File: config.mk
export PLATFORM = asap7
export DESIGN_NAME = pipelined_barrel_shifter
export DESIGN_NICKNAME = d
export VERILOG_FILES = /design/src/rtl/pipelined_barrel_shifter.sv
export SDC_FILE = /design/constraint.sdc
export NUM_CORES = 1
export LEC_CHECK = 0
export BUFFER_PORTS_ARGS = -buffer_cell BUFx2_ASAP7_75t_R
export CORE_MARGIN = 1
export CORE_UTILIZATION = 45
export CORNER = TC
export DETAILED_ROUTE_END_ITERATION = 7
export GPL_TIMING_DRIVEN = 0
export PLACE_DENSITY = 0.76
export SLEW_MARGIN = 10
export SYNTH_ARGS = -nofsm -noshare
export SYNTH_HDL_FRONTEND = slang
export SYNTH_SLANG_ARGS = --single-unit
File: constraint.sdc
# times in ps, capacitances in fF
create_clock -name clk -period 310 [get_ports clk]
set_input_delay 15.5 -clock clk [delete_from_list [all_inputs] [get_ports clk]]
set_output_delay 15.5 -clock clk [all_outputs]
set_load 0.5 [all_outputs]
File: src/rtl/pipelined_barrel_shifter.sv
// Pipelined barrel shifter (SLL/SRL/SRA/ROR) with valid/ready on both sides.
// The shift levels are split evenly across PIPE_STAGES register stages; bubbles collapse.
module pipelined_barrel_shifter #(
  parameter  int WIDTH       = 32,
  parameter  int PIPE_STAGES = 2,
  localparam int AMT_W       = $clog2(WIDTH)
) (
  input  logic             clk,
  input  logic             rst,
  input  logic             in_valid,
  output logic             in_ready,
  input  logic [WIDTH-1:0] in_data,
  input  logic [AMT_W-1:0] in_amt,
  input  logic [1:0]       in_op,
  output logic             out_valid,
  input  logic             out_ready,
  output logic [WIDTH-1:0] out_data
);

  localparam int LPS = (AMT_W + PIPE_STAGES - 1) / PIPE_STAGES;

  logic [PIPE_STAGES-1:0]            stage_valid;
  logic [PIPE_STAGES-1:0][WIDTH-1:0] stage_data;
  logic [PIPE_STAGES-1:0][AMT_W-1:0] stage_amt;
  logic [PIPE_STAGES-1:0][1:0]       stage_op;
  logic [PIPE_STAGES-1:0]            stage_sign;
  logic [PIPE_STAGES:0]              load;

  // One mux level: shift by 2^k according to op.
  function automatic logic [WIDTH-1:0] shift_level(input logic [WIDTH-1:0] d,
                                                   input logic [1:0] op,
                                                   input logic sign,
                                                   input int k);
    logic [WIDTH-1:0] fill;
    int sh;
    sh   = 1 << k;
    fill = ~({WIDTH{1'b1}} >> sh);
    case (op)
      2'b00:   shift_level = d << sh;
      2'b01:   shift_level = d >> sh;
      2'b10:   shift_level = (d >> sh) | (sign ? fill : '0);
      default: shift_level = (d >> sh) | (d << (WIDTH - sh));
    endcase
  endfunction

  // Backward load chain: a stage may load if it is empty or its contents move on.
  always_comb begin
    load = '0;
    load[PIPE_STAGES] = out_ready;
    for (int s = PIPE_STAGES - 1; s >= 0; s--) begin
      load[s] = !stage_valid[s] || load[s+1];
    end
  end

  for (genvar gi = 0; gi < PIPE_STAGES; gi++) begin : g_stage
    localparam int LO = (gi * LPS < AMT_W) ? gi * LPS : AMT_W;
    localparam int HI = ((gi + 1) * LPS < AMT_W) ? (gi + 1) * LPS : AMT_W;

    logic             src_valid;
    logic [WIDTH-1:0] src_data;
    logic [AMT_W-1:0] src_amt;
    logic [1:0]       src_op;
    logic             src_sign;
    logic [WIDTH-1:0] shifted;

    logic             valid_q, valid_d;
    logic [WIDTH-1:0] data_q, data_d;
    logic [AMT_W-1:0] amt_q, amt_d;
    logic [1:0]       op_q, op_d;
    logic             sign_q, sign_d;

    if (gi == 0) begin : g_src_in
      assign src_valid = in_valid;
      assign src_data  = in_data;
      assign src_amt   = in_amt;
      assign src_op    = in_op;
      assign src_sign  = in_data[WIDTH-1];
    end else begin : g_src_stage
      assign src_valid = stage_valid[gi-1];
      assign src_data  = stage_data[gi-1];
      assign src_amt   = stage_amt[gi-1];
      assign src_op    = stage_op[gi-1];
      assign src_sign  = stage_sign[gi-1];
    end

    always_comb begin
      shifted = src_data;
      for (int k = LO; k < HI; k++) begin
        if (src_amt[k]) shifted = shift_level(shifted, src_op, src_sign, k);
      end
    end

    // Payload only moves with a valid item, so a stalled or drained output keeps its data.
    always_comb begin
      valid_d = valid_q;
      data_d  = data_q;
      amt_d   = amt_q;
      op_d    = op_q;
      sign_d  = sign_q;
      if (load[gi]) begin
        valid_d = src_valid;
        if (src_valid) begin
          data_d = shifted;
          amt_d  = src_amt;
          op_d   = src_op;
          sign_d = src_sign;
        end
      end
    end

    always_ff @(posedge clk or posedge rst) begin
      if (rst) begin
        valid_q <= 1'b0;
        data_q  <= '0;
        amt_q   <= '0;
        op_q    <= '0;
        sign_q  <= 1'b0;
      end else begin
        valid_q <= valid_d;
        data_q  <= data_d;
        amt_q   <= amt_d;
        op_q    <= op_d;
        sign_q  <= sign_d;
      end
    end

    assign stage_valid[gi] = valid_q;
    assign stage_data[gi]  = data_q;
    assign stage_amt[gi]   = amt_q;
    assign stage_op[gi]    = op_q;
    assign stage_sign[gi]  = sign_q;
  end

  assign in_ready  = load[0];
  assign out_valid = stage_valid[PIPE_STAGES-1];
  assign out_data  = stage_data[PIPE_STAGES-1];

  // Last-stage control and consumed amount bits have no further reader.
  logic unused_ok;
  assign unused_ok = ^{stage_amt, stage_op[PIPE_STAGES-1], stage_sign[PIPE_STAGES-1]};

endmodule

==> impl_metrics.json, run 1 <==
{
  "vias": 11100,
  "area_delta_synth_final_pct": 13.4,
  "die_area_um2": 329,
  "end_kind": "register",
  "first_global_vias": 9686,
  "crit_chain": "BUFx2 > NOR2x1 > BUFx3 > AOI22x1 > AO22x1 > AO221x1 > OAI21x1",
  "path_buf_inv": 2,
  "period_minus_slack_ps": 306,
  "final_cells": 1244,
  "ys_seq_area_share_pct": 22.9,
  "fin_util_pct": 51.9,
  "tightest_slew_ps": 106,
  "grt_use_m3_pct": 27.2,
  "dpl_cell_area_um2": 130,
  "p_leak_uw": 0.0920,
  "synth_fa_ha_area_share_pct": 0,
  "htreeDepth": 3,
  "remaining_drc_errors": 0,
  "p_per_area_nw_per_um2": 9200,
  "drive_above_1_share_pct": 42.7,
  "dp.cells": 1210,
  "first_pass_iters": 4,
  "wire_per_inst_um": 2.97,
  "finalWirelength_um": 3690,
  "io_pins": 77,
  "cp_max_fo": 10,
  "die_w_um": 18.1,
  "grt_overflow_total": 0,
  "critPathArrivalTime_ps": 353,
  "grt_pass1_wl_um": 5480,
  "synthSimpleGateAreaFrac_pct": 22.9,
  "path_class": "register to register",
  "synth_seq_cells": 71,
  "setup_viol": 0,
  "netlist_area_um2": 117,
  "slew-limit-headroom_pct": 66.9,
  "synth_cell_type_count": 39,
  "synth_area_per_cell_um2": 0.124,
  "clock_sink_count": 71,
  "ir_worst_vdd_v": 0.00497,
  "power_uw": 1220,
  "yosys.area_share.xor_xnor_pct": 0,
  "async_flop_share_pct": 100,
  "ys_warn_count": 1,
  "dieHeight_um": 18.1,
  "grt_busiest_layer": "M2",
  "initial_utilization_pct": 45.8,
  "cp-start-kind": "register",
  "core_area_um2": 256,
  "antennaDiodeCount": 0,
  "synth_flop_cell": "DFFASRHQNx1",
  "design_area_um2": 133,
  "cp_slowest_cell": "DFFASRHQNx1",
  "final.setup_skew_ps": 5.05,
  "syn-instance-count": 946,
  "cpPeakStageDelay_ps": 58,
  "grtUsagem2_pct": 30.2,
  "maxCapViolCount": 0,
  "synth_comb_area_leader": "compound AO/OA/AOI/OAI gates",
  "layout_commonest_cell": "BUFx2",
  "hpwlAfterDp_um": 2950,
  "clkSlewWorstSetupHoldPaths_ps": 27,
  "cts_tree": "built",
  "grt_max_degree": 30,
  "drtIter0Drc": 422,
  "cp.required_ps": 357,
  "cts_buffers": 9,
  "avgViaCountPerCell": 8.95,
  "rsz0062_at_grt": "false",
  "cts_buffer_depth": 2,
  "hold_viol": 0,
  "nets": 1164,
  "root_buffer": "BUFx4",
  "finalMaxSlewViolations": 0,
  "layout_common_cells": "BUFx2 (166), OA21x2 (83), DFFASRHQNx1 (71), TIEHIx1 (71), AO21x1 (70)",
  "use_m4_pct": 3.20,
  "clock_latency_ps": 66,
  "gp_congestion": 0.699,
  "ant_nets": 0,
  "status": "finished, final reports clean",
  "path_delay_family": "compound AO/OA/AOI/OAI gates",
  "timing.final.crit_share_pct": 98.6,
  "synth-compound-area-share_pct": 45.2,
  "grt_usage_pct": 13.3,
  "num_rows": 59,
  "fmax_mhz": 3270,
  "port_buffers": 74,
  "hp-class": "input pin to register"
}
## timing repair
action,4_1_cts,5_1_grt
gates cloned,0,0
resized for setup,2,3
hold buffers,14,1
endpoints found under the setup margin,4,3
setup buffers,3,0
hold endpoints to repair,24,2
## report_power, final
part	internal (µW)	switching [µW]	total, µW
clock network	65.1	112	177
logic	309	353	662
registers	330	55.8	385
total	704	521	1220
## cells in the mapped netlist, drive strengths merged, types with 2 or more instances
library cell | instances | area (µm²)
AO211 | 22 | 5.13
AOI21 | 11 | 1.28
AND2 | 36 | 3.15
AND3 | 61 | 5.34
NOR2 | 28 | 2.51
AO21 | 70 | 6.12
OA22 | 18 | 2.62
AO222 | 3 | 0.525
OR5 | 6 | 0.700
AO22 | 9 | 1.18
OR4 | 11 | 1.12
OR3 | 30 | 2.62
OA211 | 45 | 5.25
OA221 | 4 | 0.933
AND4 | 36 | 3.67
AOI221 | 2 | 0.408
AO32 | 18 | 2.10
AOI22 | 29 | 4.23
AO221 | 45 | 6.56
AOI211 | 11 | 1.92
OA31 | 5 | 1.09
NAND2 | 38 | 3.32
OR2 | 46 | 4.02
BUF | 96 | 7.51
DFFASRHQN | 71 | 26.9
OA21 | 83 | 8.47
OAI21 | 31 | 3.62
INV | 67 | 2.95
AO33 | 8 | 1.17
## worst paths after layout
check                                               start                                to  slack [ps]  depth (start not counted)
setup / recovery           g_stage[0].op_q[0]$_DFFE_PP0P_          out_data[25]$_DFFE_PP0P_           4                          7
hold / removal                                  in_amt[4]   g_stage[0].amt_q[4]$_DFFE_PP0P_           4                          4
setup reg to reg           g_stage[0].op_q[0]$_DFFE_PP0P_          out_data[25]$_DFFE_PP0P_           4                          7
hold reg to reg                  out_data[25]$_DFFE_PP0P_          out_data[25]$_DFFE_PP0P_          56                          1
max in group asynchronous                             rst  g_stage[0].data_q[5]$_DFFE_PP0P_         211                          6
min in group asynchronous                             rst           out_data[9]$_DFFE_PP0P_          17                          5
## state kept, by name, summed over array words and instances (netlist names)
| signal | flops |
|---|---|
| g_stage.data_q | 32 |
| g_stage.valid_q | 1 |
| g_stage.amt_q | 2 |
| g_stage.op_q | 2 |
| out_valid | 1 |
| out_data | 32 |
| g_stage.sign_q | 1 |
## worst min-delay path, cell delays in order
cell and delay, ps:
BUFx2 15, BUFx2 17, BUFx2 17, OA21x2 22
## per-layer routing
layer / routed length [µm] / up-vias
M7: 5 / -
M6: 4 / 2
M5: 178 / 10
M4: 603 / 173
M3: 1800 / 1245
M2: 1100 / 5812
M1: - / 3894
## cells by family (layout without fill, tap and decap cells)
group | count (synthesis) | after routing
and+or+nand+nor | 295 | 295
other | 1 | 71
buffers and inverters | 163 | 273
AOI/OAI and AO/OA | 416 | 416
DFF | 71 | 71
## metrics by stage
stage	TNS (ps)	hold WS, ps	setup WS [ps]
floorplan	0	12.3	23.7
finish	0	3.93	4.21
CTS	0	0.626	3.32
detailed placement	-10.8	33.3	-3.99
global route	0	1.54	1.60
global placement	-3.29	32.8	-2.75
## final cells by class
type | count | area (µm²)
plain buffers | 96 | 7.60
tie cells | 71 | 3.11
clock inverters | 7 | 0.889
clock buffers | 9 | 0.919
inverters | 67 | 2.96
repair buffers | 94 | 7.33
multi-input cells | 711 | 79.9
fillers | 1404 | 123
well taps | 118 | 3.44
flip-flops and latches | 71 | 26.9
(Power assumes the default switching activity.)
==> run 2: changes to the inputs <==
CAP_MARGIN = 20   (was unset)
CORE_MARGIN = 2.5   (was 1)
==> run 2 against run 1 <==
  * Wire length is 4.4% higher
  * Die area is 36% higher
  * Critical endpoint unchanged
  * Clock skew is 0.83 ps lower
  * Count of clock-buffer cells in the layout is 1 higher
  * Non-clock buffer count is 1 lower
  * Critical path depth stayed put
  * Setup slack better by 4.6 ps
  * Highest routed layer unchanged
  * Utilization is 0.080 points lower
  * First-iteration DRC count is 0.47% higher
  * Sequential power hardly changed
  * Combinational power hardly changed
  * Via count is 0.69% lower
==> impl_metrics.json, run 2 (synthesized netlist as in run 1, its figures left out) <==
{
  "rsz0062_at_grt": "false",
  "post-place-ws_ps": -5.68,
  "path_class": "register to register",
  "layout_commonest_cell": "BUFx2",
  "hold_viol": 0,
  "dieHeight_um": 21.1,
  "use_m4_pct": 3.26,
  "maxCapViolCount": 0,
  "dr_wl_m4_um": 629,
  "worstReg2RegEnd": "out_data[25]$_DFFE_PP0P_",
  "setup_viol": 0,
  "slew-limit-headroom_pct": 75.8,
  "initial_utilization_pct": 45.8,
  "cp_max_fo": 10,
  "routed-wl-m3_um": 1850,
  "cp.required_ps": 356,
  "num_rows": 59,
  "vias": 11100,
  "drtIter0Drc": 424,
  "worstReg2RegStart": "g_stage[0].op_q[0]$_DFFE_PP0P_",
  "ant_nets": 0,
  "antennaDiodeCount": 0,
  "hold_path_startpoint": "in_amt[4]",
  "holdPathStages": 4,
  "finalMaxSlewViolations": 0,
  "layout_setup_ws_ps": 8.79,
  "wl_m2_um": 1200,
  "r2r_slack_ps": 9,
  "status": "finished, final reports clean",
  "ir_worst_vdd_v": 0.00597,
  "area_delta_synth_final_pct": 13.2,
  "clock_sink_count": 71,
  "first_pass_iters": 5,
  "grt_use_m3_pct": 20.2,
  "gp_congestion": 0.719,
  "cp-start-kind": "register",
  "wire_per_inst_um": 3.10,
  "layout_common_cells": "BUFx2 (166), OA21x2 (83), DFFASRHQNx1 (71), TIEHIx1 (71), AO21x1 (70)",
  "timing.final.crit_share_pct": 97.2,
  "finalWirelength_um": 3860,
  "die_area_um2": 447,
  "first_global_vias": 9538,
  "worstRegToRegCells": 7,
  "grt_pass1_wl_um": 5620,
  "io_pins": 77,
  "crit_start": "g_stage[0].op_q[0]$_DFFE_PP0P_",
  "remaining_drc_errors": 0,
  "hpwlAfterDp_um": 3100,
  "end_kind": "register",
  "grt_max_degree": 32,
  "grt_usage_pct": 9.79,
  "cts_buffer_depth": 2,
  "grt_overflow_total": 0,
  "grt_busiest_layer": "M2",
  "htreeDepth": 3,
  "port_buffers": 74,
  "hold_end": "g_stage[0].amt_q[4]$_DFFE_PP0P_",
  "clock_latency_ps": 65,
  "root_buffer": "BUFx4",
  "grtUsagem2_pct": 21.3,
  "p_leak_uw": 0.0920,
  "fmax_mhz": 3320,
  "tightest_slew_ps": 77.5,
  "hold_ws_ps": 5.48,
  "clkSlewWorstSetupHoldPaths_ps": 24,
  "hp-class": "input pin to register",
  "period_minus_slack_ps": 301,
  "core_area_um2": 256,
  "critPathArrivalTime_ps": 348,
  "cts_buffers": 9,
  "nets": 1163,
  "drive_above_1_share_pct": 42.7,
  "avgViaCountPerCell": 8.90,
  "power_uw": 1230,
  "p_per_area_nw_per_um2": 9240,
  "die_w_um": 21.1,
  "final.setup_skew_ps": 4.22,
  "cts_tree": "built"
}
[run 2: cell types whose count changed in the layout (fill, tap and decap cells not counted)]
| cell | delta |
|---|---|
| INVx3 | +2 |
| INVx4 | -2 |
| BUFx12f | -1 |
| BUFx16f | +1 |
| BUFx3 | -1 |
| BUFx8 | +1 |
| CKINVDCx5p33 | -1 |
[run 2: per-stage QoR]
stage / util, % / std cells / instance area [µm²] / setup TNS (ps)
detailed placement: 50.7 / 1210 / 130 / -16.4
global route: 51.8 / 1243 / 133 / 0
CTS: 51.8 / 1242 / 133 / 0
finish: 51.8 / 1243 / 133 / 0
floorplan: - / 1016 / 120 / 0
global placement: 50.4 / 1208 / 129 / -8.23
[run 2: how the worst max path moves through the flow]
stage / slack, ps / cells past startpoint / endpoint
after floorplan: 24 / 7 / out_data[25]$_DFFE_PP0P_
after global placement: -5 / 7 / g_stage[0].data_q[26]$_DFFE_PP0P_
after detailed placement: -6 / 7 / g_stage[0].data_q[26]$_DFFE_PP0P_
after CTS: 0.6 / 7 / out_data[25]$_DFFE_PP0P_
after global routing: 2 / 7 / g_stage[0].data_q[26]$_DFFE_PP0P_
final: 9 / 7 / out_data[25]$_DFFE_PP0P_
[run 2: power breakdown]
group / switching (µW) / internal, µW / total (µW) / leakage (µW)
Clock: 104 / 72.9 / 177 / 0.00195
Sequential: 56.7 / 330 / 387 / 0.0129
Combinational: 355 / 309 / 665 / 0.0771
[run 2: worst max-delay path: stages (launching register included)]
cell	delay, ps
DFFASRHQNx1	58
BUFx2	31
NOR2x1	42
BUFx3	48
AOI22x1	24
AO22x1	33
AO221x1	35
OAI21x1	9
[run 2: cell type report]
class / instances / area (µm²)
multi-input combinational: 711 / 79.9
timing repair buffer: 93 / 7.30
clock inverter: 6 / 0.539
fill: 1417 / 123
tap: 118 / 3.44
clock buffer: 10 / 1.09
buffer: 96 / 7.60
inverter: 67 / 2.96
sequential: 71 / 26.9
tie: 71 / 3.11
[run 2: metal layers]
metal / share of wire (%) / vias to the layer above
M1: - / 3892
M2: 31 / 5757
M3: 48 / 1215
M4: 16 / 185
M5: 4.5 / 8
M6: 0.13 / 2
M7: 0.13 / -
[run 2: what timing repair did]
| action | in CTS | in global routing |
|---|---|---|
| endpoints found under the setup margin | 4 | 2 |
| hold buffers | 14 | 1 |
| hold endpoints to repair | 16 | 1 |
| setup buffers | 2 | 0 |
| resized for setup | 2 | 3 |
==> run 3: changes to the inputs <==
TNS_END_PERCENT = 10   (was unset)
clock period = 355 ps   (was 310 ps; I/O delays follow)
==> run 3 against run 2 <==
  * Setup slack improved by 20 ps
  * Combinational power fell by 13%
  * First-iteration DRC count rose by 9.0%
  * Clock power fell by 12%
  * Sequential share of layout area rose by 0.051 points
  * Wire length fell by 0.34%
  * Flip-flop and latch count did not move
  * Sequential power fell by 13%
  * Register-to-register slack improved by 20 ps
  * Die area did not move
==> impl_metrics.json, run 3 (synthesized netlist as in run 1, its figures left out) <==
{
  "dp.cells": 1210,
  "layout_commonest_cell": "BUFx2",
  "holdPathStages": 3,
  "cp_max_fo": 10,
  "nets": 1160,
  "cts_buffers": 9,
  "grt_pass1_wl_um": 5610,
  "rsz0062_at_grt": "false",
  "drtIter0Drc": 462,
  "num_rows": 59,
  "maxCapViolCount": 0,
  "finalMaxSlewViolations": 0,
  "hold_viol": 0,
  "multi_input_area_um2": 79.9,
  "clock_latency_ps": 66,
  "crit_chain": "OR3x1 > BUFx3 > NAND2x1 > BUFx2 > BUFx2 > OA21x2 > BUFx2",
  "r2r_slack_ps": 28,
  "slew-limit-headroom_pct": 75.8,
  "path_buf_inv": 4,
  "worstRegToRegCells": 7,
  "gp_congestion": 0.719,
  "cpPeakStageDelay_ps": 77,
  "die_w_um": 21.1,
  "ir_worst_vdd_v": 0.00527,
  "fmax_mhz": 3060,
  "cts_buffer_depth": 2,
  "dieHeight_um": 21.1,
  "setup_tns_ps": 0,
  "first_global_vias": 9529,
  "p_leak_uw": 0.0915,
  "final_cells": 1240,
  "wire_per_inst_um": 3.10,
  "drive_above_1_share_pct": 42.5,
  "timing.final.crit_share_pct": 92.0,
  "grt_max_degree": 32,
  "hold_end": "g_stage[0].sign_q$_DFFE_PP0P_",
  "cp-start-kind": "register",
  "period_minus_slack_ps": 327,
  "hpwlAfterDp_um": 3100,
  "core_area_um2": 256,
  "status": "finished, final reports clean",
  "design_area_um2": 133,
  "htreeDepth": 3,
  "area.sequential_um2": 26.9,
  "cts_resized": 0,
  "critPathArrivalTime_ps": 379,
  "grt_usage_pct": 9.78,
  "worstReg2RegStart": "out_valid$_DFFE_PP0P_",
  "cts_setup_buffers": 0,
  "area_delta_synth_final_pct": 13.0,
  "worstReg2RegEnd": "g_stage[0].amt_q[3]$_DFFE_PP0P_",
  "path_delay_family": "buffers and inverters",
  "root_buffer": "BUFx4",
  "ant_nets": 0,
  "vias": 11100,
  "hp-class": "input pin to register",
  "cp.required_ps": 407,
  "clock_sink_count": 71,
  "avgViaCountPerCell": 8.93,
  "end_kind": "register",
  "layout_common_cells": "BUFx2 (169), OA21x2 (83), DFFASRHQNx1 (71), TIEHIx1 (71), AO21x1 (70)",
  "clkSlewWorstSetupHoldPaths_ps": 25,
  "dpl_cell_area_um2": 130,
  "grt_overflow_total": 0,
  "finalWirelength_um": 3840,
  "initial_utilization_pct": 45.8,
  "io_pins": 77,
  "ctsHoldBuffers": 14,
  "path_class": "register to register",
  "cp_slowest_cell": "DFFASRHQNx1",
  "p_per_area_nw_per_um2": 8070,
  "final.setup_skew_ps": 4.27,
  "hold_path_startpoint": "in_data[31]",
  "port_buffers": 74,
  "crit_top_cell": "BUFx2",
  "fillers": 1415,
  "tightest_slew_ps": 77.5,
  "cts_tree": "built",
  "antennaDiodeCount": 0,
  "first_pass_iters": 4,
  "die_area_um2": 447,
  "remaining_drc_errors": 0,
  "setup_viol": 0
}
-- run 3: how the worst max path moves through the flow --
stage / start / end / slack (ps) / cells past startpoint
finish: out_valid$_DFFE_PP0P_ / g_stage[0].amt_q[3]$_DFFE_PP0P_ / 28 / 7
global route: g_stage[0].valid_q$_DFFE_PP0P_ / g_stage[0].amt_q[3]$_DFFE_PP0P_ / 23 / 7
CTS: out_valid$_DFFE_PP0P_ / g_stage[0].amt_q[3]$_DFFE_PP0P_ / 32 / 7
detailed placement: g_stage[0].valid_q$_DFFE_PP0P_ / g_stage[0].data_q[26]$_DFFE_PP0P_ / 39 / 7
global placement: out_valid$_DFFE_PP0P_ / g_stage[0].data_q[26]$_DFFE_PP0P_ / 40 / 7
floorplan: g_stage[0].op_q[1]$_DFFE_PP0P_ / out_data[25]$_DFFE_PP0P_ / 69 / 7
-- run 3: per-stage QoR --
stage | total power [µW] | util (%) | setup slack [ps] | hold slack, ps
4_1_cts | 1070 | 51.7 | 32.3 | 4.24
5_1_grt | 1110 | 51.7 | 22.8 | 2.19
3_5_place_dp | 912 | 50.7 | 39.3 | 35.1
2_1_floorplan | 775 | - | 68.7 | 14.5
6_report | 1070 | 51.7 | 28.4 | 3.02
3_3_place_gp | 906 | 50.4 | 39.6 | 34.7
-- run 3: per-layer routing --
layer  vias up  routed length [µm]  global-route usage [%]
M7           -                   0                       0
M6           0                   4                       0
M2        5796                1180                    21.2
M1        3886                   -                       -
M5           8                 181                    2.68
M3        1222                1840                    20.2
M4         164                 639                    3.29
-- run 3: final cells by class --
class                      count  area share, %
multi-input combinational    711           60.3
clock buffer                  10          0.825
clock inverter                 6          0.407
buffer                        96           5.66
timing repair buffer          90           5.32
tie                           71           2.34
sequential                    71           20.3
inverter                      67           2.23
tap                          118           2.60
-- run 3: worst min-delay path: stages --
cell	delay (ps)
BUFx2	15
BUFx2	26
OA21x2	26
-- run 3: power breakdown --
part           total, µW  internal [µW]  leakage, µW  switching [µW]
Combinational        578            268       0.0766             309
Sequential           338            288       0.0129            49.8
Clock                155           63.6      0.00195            91.2
